$ cat config.mk
export PLATFORM = ihp-sg13g2
export DESIGN_NAME = regfile_sb
export DESIGN_NICKNAME = d
export VERILOG_FILES = /design/src/rtl/regfile_sb_pkg.sv /design/src/rtl/regfile_scoreboard.sv /design/src/rtl/regfile_sb.sv
export SDC_FILE = /design/constraint.sdc
export NUM_CORES = 2
export LEC_CHECK = 0
export ABC_AREA = 1
export BUFFER_PORTS_ARGS = -buffer_cell sg13g2_buf_2
export CAP_MARGIN = 15
export CORE_MARGIN = 22
export CORE_UTILIZATION = 30
export CTS_CLUSTER_SIZE = 6
export DETAILED_ROUTE_END_ITERATION = 8
export PLACE_DENSITY = 0.47
export SYNTH_ARGS = -nofsm -noshare
export SYNTH_HDL_FRONTEND = slang
export SYNTH_SLANG_ARGS = --single-unit
$ cat constraint.sdc
create_clock -name clk -period 38.6 [get_ports clk]
set_input_delay 3.86 -clock clk [delete_from_list [all_inputs] [get_ports clk]]
set_output_delay 3.86 -clock clk [all_outputs]
set_load 0.005 [all_outputs]
$ cat src/rtl/regfile_sb_pkg.sv
// Shared core definitions for the integer register file and its scoreboard.
package regfile_sb_pkg;

  localparam int XLEN_DEFAULT = 32;
  localparam int NREG_DEFAULT = 32;
  localparam int REG_ZERO     = 0;

  typedef logic [$clog2(NREG_DEFAULT)-1:0] reg_addr_t;
  typedef logic [XLEN_DEFAULT-1:0]         xlen_t;

endpackage

$ cat src/rtl/regfile_scoreboard.sv
// Per-register busy tracking: hazard detection for ID issue, release on WB write, flush clear.
module regfile_scoreboard
  import regfile_sb_pkg::*;
#(
  parameter  int NREG = NREG_DEFAULT,
  localparam int AW   = $clog2(NREG)
) (
  input  logic          clk,
  input  logic          reset,
  input  logic          wr_en,
  input  logic [AW-1:0] wr_addr,
  input  logic          rs1_en,
  input  logic [AW-1:0] rs1_addr,
  input  logic          rs2_en,
  input  logic [AW-1:0] rs2_addr,
  input  logic          issue_valid,
  input  logic          issue_rd_we,
  input  logic [AW-1:0] issue_rd,
  input  logic          flush,
  output logic          issue_ready,
  output logic [AW:0]   pending_cnt
);

  logic [NREG-1:0] busy_q, busy_d;
  logic [NREG-1:0] wr_hit;
  logic [NREG-1:0] eb;
  logic [AW:0]     pending_q;

  always_comb begin
    wr_hit = '0;
    if (wr_en) wr_hit[wr_addr] = 1'b1;
    // a write landing this cycle frees its register immediately
    eb = busy_q & ~wr_hit;
    eb[REG_ZERO] = 1'b0;

    issue_ready = !reset
                  && !(rs1_en && eb[rs1_addr])
                  && !(rs2_en && eb[rs2_addr])
                  && !(issue_rd_we && eb[issue_rd]);

    busy_d = busy_q;
    if (flush) begin
      busy_d = '0;
    end else begin
      busy_d = busy_q & ~wr_hit;
      if (issue_valid && issue_ready && issue_rd_we && issue_rd != AW'(REG_ZERO))
        busy_d[issue_rd] = 1'b1;
    end
    busy_d[REG_ZERO] = 1'b0;
  end

  always_ff @(posedge clk or posedge reset) begin
    if (reset) begin
      busy_q    <= '0;
      pending_q <= '0;
    end else begin
      busy_q    <= busy_d;
      pending_q <= (AW+1)'($countones(busy_d));
    end
  end

  assign pending_cnt = pending_q;

endmodule

$ cat src/rtl/regfile_sb.sv
// Integer register file (2 async reads, 1 sync write) with issue scoreboard.
// Define REGFILE_BYPASS_EN to forward same-cycle WB data onto the read ports.
module regfile_sb
  import regfile_sb_pkg::*;
#(
  parameter  int XLEN = XLEN_DEFAULT,
  parameter  int NREG = NREG_DEFAULT,
  localparam int AW   = $clog2(NREG)
) (
  input  logic            clk,
  input  logic            reset,
  input  logic            wr_en,
  input  logic [AW-1:0]   wr_addr,
  input  logic [XLEN-1:0] wr_data,
  input  logic            rs1_en,
  input  logic [AW-1:0]   rs1_addr,
  output logic [XLEN-1:0] rs1_data,
  input  logic            rs2_en,
  input  logic [AW-1:0]   rs2_addr,
  output logic [XLEN-1:0] rs2_data,
  input  logic            issue_valid,
  input  logic            issue_rd_we,
  input  logic [AW-1:0]   issue_rd,
  output logic            issue_ready,
  input  logic            flush,
  output logic [AW:0]     pending_cnt
);

  logic [XLEN-1:0] regs_q [NREG];

  always_ff @(posedge clk or posedge reset) begin
    if (reset) begin
      for (int i = 0; i < NREG; i++) regs_q[i] <= '0;
    end else if (wr_en && wr_addr != AW'(REG_ZERO)) begin
      regs_q[wr_addr] <= wr_data;
    end
  end

  function automatic logic [XLEN-1:0] read_port(input logic en, input logic [AW-1:0] addr);
    logic [XLEN-1:0] v;
    v = '0;
    if (!reset && en && addr != AW'(REG_ZERO)) begin
      v = regs_q[addr];
`ifdef REGFILE_BYPASS_EN
      if (wr_en && wr_addr == addr) v = wr_data;
`endif
    end
    return v;
  endfunction

  always_comb begin
    rs1_data = read_port(rs1_en, rs1_addr);
    rs2_data = read_port(rs2_en, rs2_addr);
  end

  regfile_scoreboard #(.NREG(NREG)) u_sb (
    .clk         (clk),
    .reset       (reset),
    .wr_en       (wr_en),
    .wr_addr     (wr_addr),
    .rs1_en      (rs1_en),
    .rs1_addr    (rs1_addr),
    .rs2_en      (rs2_en),
    .rs2_addr    (rs2_addr),
    .issue_valid (issue_valid),
    .issue_rd_we (issue_rd_we),
    .issue_rd    (issue_rd),
    .flush       (flush),
    .issue_ready (issue_ready),
    .pending_cnt (pending_cnt)
  );

endmodule

==> flow_summary_export.csv <==
group,metric,value,unit
power,ir_drop,1.956,mV
timing,drv_fanout,1,
synth,synthFlopType,"dfrbpq_1",
critical_path,worst_ep_arrival_time,7.45,ns
die,io_pins,131,
critical_path,critPathLaunchType,"input pin",
min_path,hold_path.class,"reg2reg",
final_layout,final_cell_mix,"nand2_1 (1470), o21ai_1 (1304), buf_1 (1096)",
die,die_x,633.0,um
critical_path,r2r_setup_slack,34.66,ns
timing,rsz0062_at_grt,"false",
critical_path,r2r-start,"u_sb.busy_q[21]",
routing,drt_iter0_markers,4454,
final_layout,final_common_cell,"nand2_1",
power,seq_power_share,0.524,
critical_path,critPathMaxStageDelay,0.53,ns
routing,via_per_inst,7.381,
run_status,status,"finished with violations",
critical_path,crit_chain,"buf_2, buf_1, buf_1, buf_1, buf_1, buf_1, buf_1, buf_1, buf_1, buf_1, buf_1, a21oi_1, o21ai_1, nand3_1, nand3b_1, nand2_1, a221oi_1, buf_2",
timing,fin_crit_sh,0.2930,
cts,holdBufCountCts,0,
routing,drc,0,
cts,cts_tree,"built",
die,die-area,400700,sq um
routing,ant_nets,0,
critical_path,crit_top_cell,"buf_1",
place,place_ws,27.34,ns
timing,setup_ws,27.29,ns
power,p_clk_frac,0.376,
final_layout,syn_to_final_growth,13.76,%
critical_path,worstReg2RegEnd,"u_sb.pending_cnt[4]",
timing,final_max_slew_viol_count,0,
flow_run,cap_violations,0,
critical_path,crit_path_end_kind,"output pin",
cts,postCtsSetupBuffers,0,
cts,root_buffer,"buf_16",
die,tap_cells,0,
power,switchingPower,0.0007301,W
die,initial_core_util,0.3016,
final_layout,drive_above_1_share,0.06142,
routing,wl_per_cell,46.96,um
final_layout,fillers,22620,
routing,vias,59500,
timing,skew,0.006726,ns
global_routing,track_usage,0.1185,
timing,fin_crit,11.31,ns
synth,syn_nets,7372,
power,p_int,0.002695,W
timing,tightest_slew,0.7991,ns
place,dp.final_hpwl,292400,um
synth,ys_seq_area_frac,0.4839,
synth,syn-cell-area,104100,sq um
global_routing,grt_pass1_vias,57600,
critical_path,cpMaxStageDelayCell,"a221oi_1",
cts,cts_resized,0,
routing,dr_wl_metal3,189200,um
synth,synth_cell_types,38,
critical_path,worstSetupEndpoint,"rs2_data[3]",
place,gp_congestion,0.5026,
cts,numCtsBuffers,221,
power,power_density,29.05,nW/um^2
place,portBuffers,129,
routing,wl_metal2,166400,um
critical_path,r2r_cells,30,
cts,h-tree-depth,5,
routing,finalWirelength,378600,um
die,rows,155,
cts,clk_latency,0.45,ns
run_status,violations,"max-fanout violations",
timing,max_freq,88.40,MHz
die,chipHeight,633.0,um
timing,setup_violations,0,
global_routing,grt_max_degree,17,
synth,syn_inst,7312,
cts,clockBufferDepth,4,
global_routing,grt-ovfl-total,0,
timing,slew-limit-headroom,0.6813,
timing,finalHoldViolations,0,
critical_path,crit_type,"in2out",
synth,yosysWarnings,1,
final_layout,nets,8108,
global_routing,grt_pass1_wl,521200,um
critical_path,worstPathRequired,34.74,ns
routing,dr_wl_metal4,21060,um
cts,clkTransAtPathRegs,0.02,ns
routing,dr.pass1.iters,5,
power,p_leak,14750,nW
die,coreArea,345100,sq um
power,p_comb_frac,0.100,
critical_path,critPathLaunch,"rs2_addr[2]",
synth,avgSynthCellArea,14.24,sq um
cts,numClockSinks,1028,
synth,ys_seq_elements,1028,
power,swShare,0.2122,
timing,setup_tns,0,ns
global_routing,grt_antenna_before_repair,7,
critical_path,critPathMaxFanout,8,
[metal layers]
metal   up-vias  GRT usage  share of wire
Metal3     2544     0.2159           0.50
Metal5        -   0.001260         0.0051
Metal2    29430     0.2532           0.44
Metal1    27410          -              -
Metal4      111   0.006708          0.056
[critical path: cells and delay by family]
kind	cells	cell delay [ns]
buf+inv	12	2.58
simple gates	3	0.31
compound gates	3	0.68
[state kept, by name (all words and copies together) (netlist names)]
signal	cells
regs_q	992
u_sb.busy_q	31
u_sb.pending_cnt	5
[how the worst min path moves through the flow]
stage | endpoint | slack (ns) | startpoint | depth (start not counted)
after floorplan | regs_q[107] | 0.27 | regs_q[107] | 2
after global placement | regs_q[715] | 0.28 | regs_q[715] | 2
after detailed placement | regs_q[906] | 0.28 | regs_q[906] | 2
after CTS | regs_q[715] | 0.29 | regs_q[715] | 2
after global routing | regs_q[907] | 0.30 | regs_q[907] | 2
final | regs_q[156] | 0.29 | regs_q[156] | 2
[cell usage after synthesis (2+ instances only)]
library cell     n  area [sq um]
nand3_1        444          4028
a21o_1          31         393.7
buf_2           24         217.7
dfrbpq_1      1028         50360
nand2_1       1470         10670
buf_8            6         141.5
a21oi_2         11         159.7
or3_1            7         88.91
xnor2_1         13         188.7
xor2_1          16         232.2
nand3b_1        19         241.3
buf_4            6         87.09
o21ai_1       1304         11830
nor4_1           7         76.20
nor2_2          18         196.0
nand2_2         74         805.6
buf_1          675          4899
inv_1          448          2439
a221oi_1       188          2729
nor2b_1         55         499.0
a21oi_1        605          5489
nor3_2           5         81.65
inv_2           18         130.6
a22oi_1        370          4014
nor2_1         222          1611
and2_1          34         308.4
nor3_1          34         308.4
and3_1          13         165.1
nand2b_1       112          1016
mux2_1           4         72.58
nor2b_2          2         25.40
inv_4            2         21.77
nand4_1         42         457.2
[logic make-up (layout without fill, tap and decap cells)]
group           Yosys count  in the layout  synth area share
buf+inv                1181           1928           0.07686
other cells               1              3        0.00006973
compound gates         2509           2509            0.2365
simple gates           2560           2560            0.1979
mux                       4              4         0.0006973
flops                  1028           1028            0.4839
xor+xnor                 29             29          0.004045
[stage by stage]
step                  util  instances  hold slack [ns]  total power (W)  area (sq um)
floorplan                -       7312           0.2679         0.002097        104100
global placement    0.3125       7825           0.2790         0.002138        107800
detailed placement  0.3125       7825           0.2813         0.002142        107800
CTS                 0.3431       8059           0.2890         0.003413        118400
global route        0.3431       8060           0.3014         0.003519        118400
finish              0.3432       8061           0.2880         0.003440        118400
[area by class of cell]
| class | count | area (sq um) | area share |
|---|---|---|---|
| Antenna cell | 2 | 10.89 | 0.00009193 |
| Sequential cell | 1028 | 50360 | 0.4253 |
| Tie cell | 1 | 7.258 | 0.00006129 |
| Clock inverter | 1 | 10.89 | 0.00009193 |
| Multi-Input combinational cell | 5102 | 45720 | 0.3861 |
| Timing Repair Buffer | 1225 | 9125 | 0.07706 |
| Inverter | 469 | 2609 | 0.02203 |
| Clock buffer | 233 | 10570 | 0.08925 |
[power by group through the flow]
stage	combinational (W)	sequential, W	clock, W
final	0.000344	0.00180	0.00129
after global routing	0.000381	0.00181	0.00132
after CTS	0.000337	0.00180	0.00128
after detailed placement	0.000336	0.00181	0
after global placement	0.000332	0.00181	0
after floorplan	0.000228	0.00187	0
No activity file was read; power rests on OpenSTA's default activity.
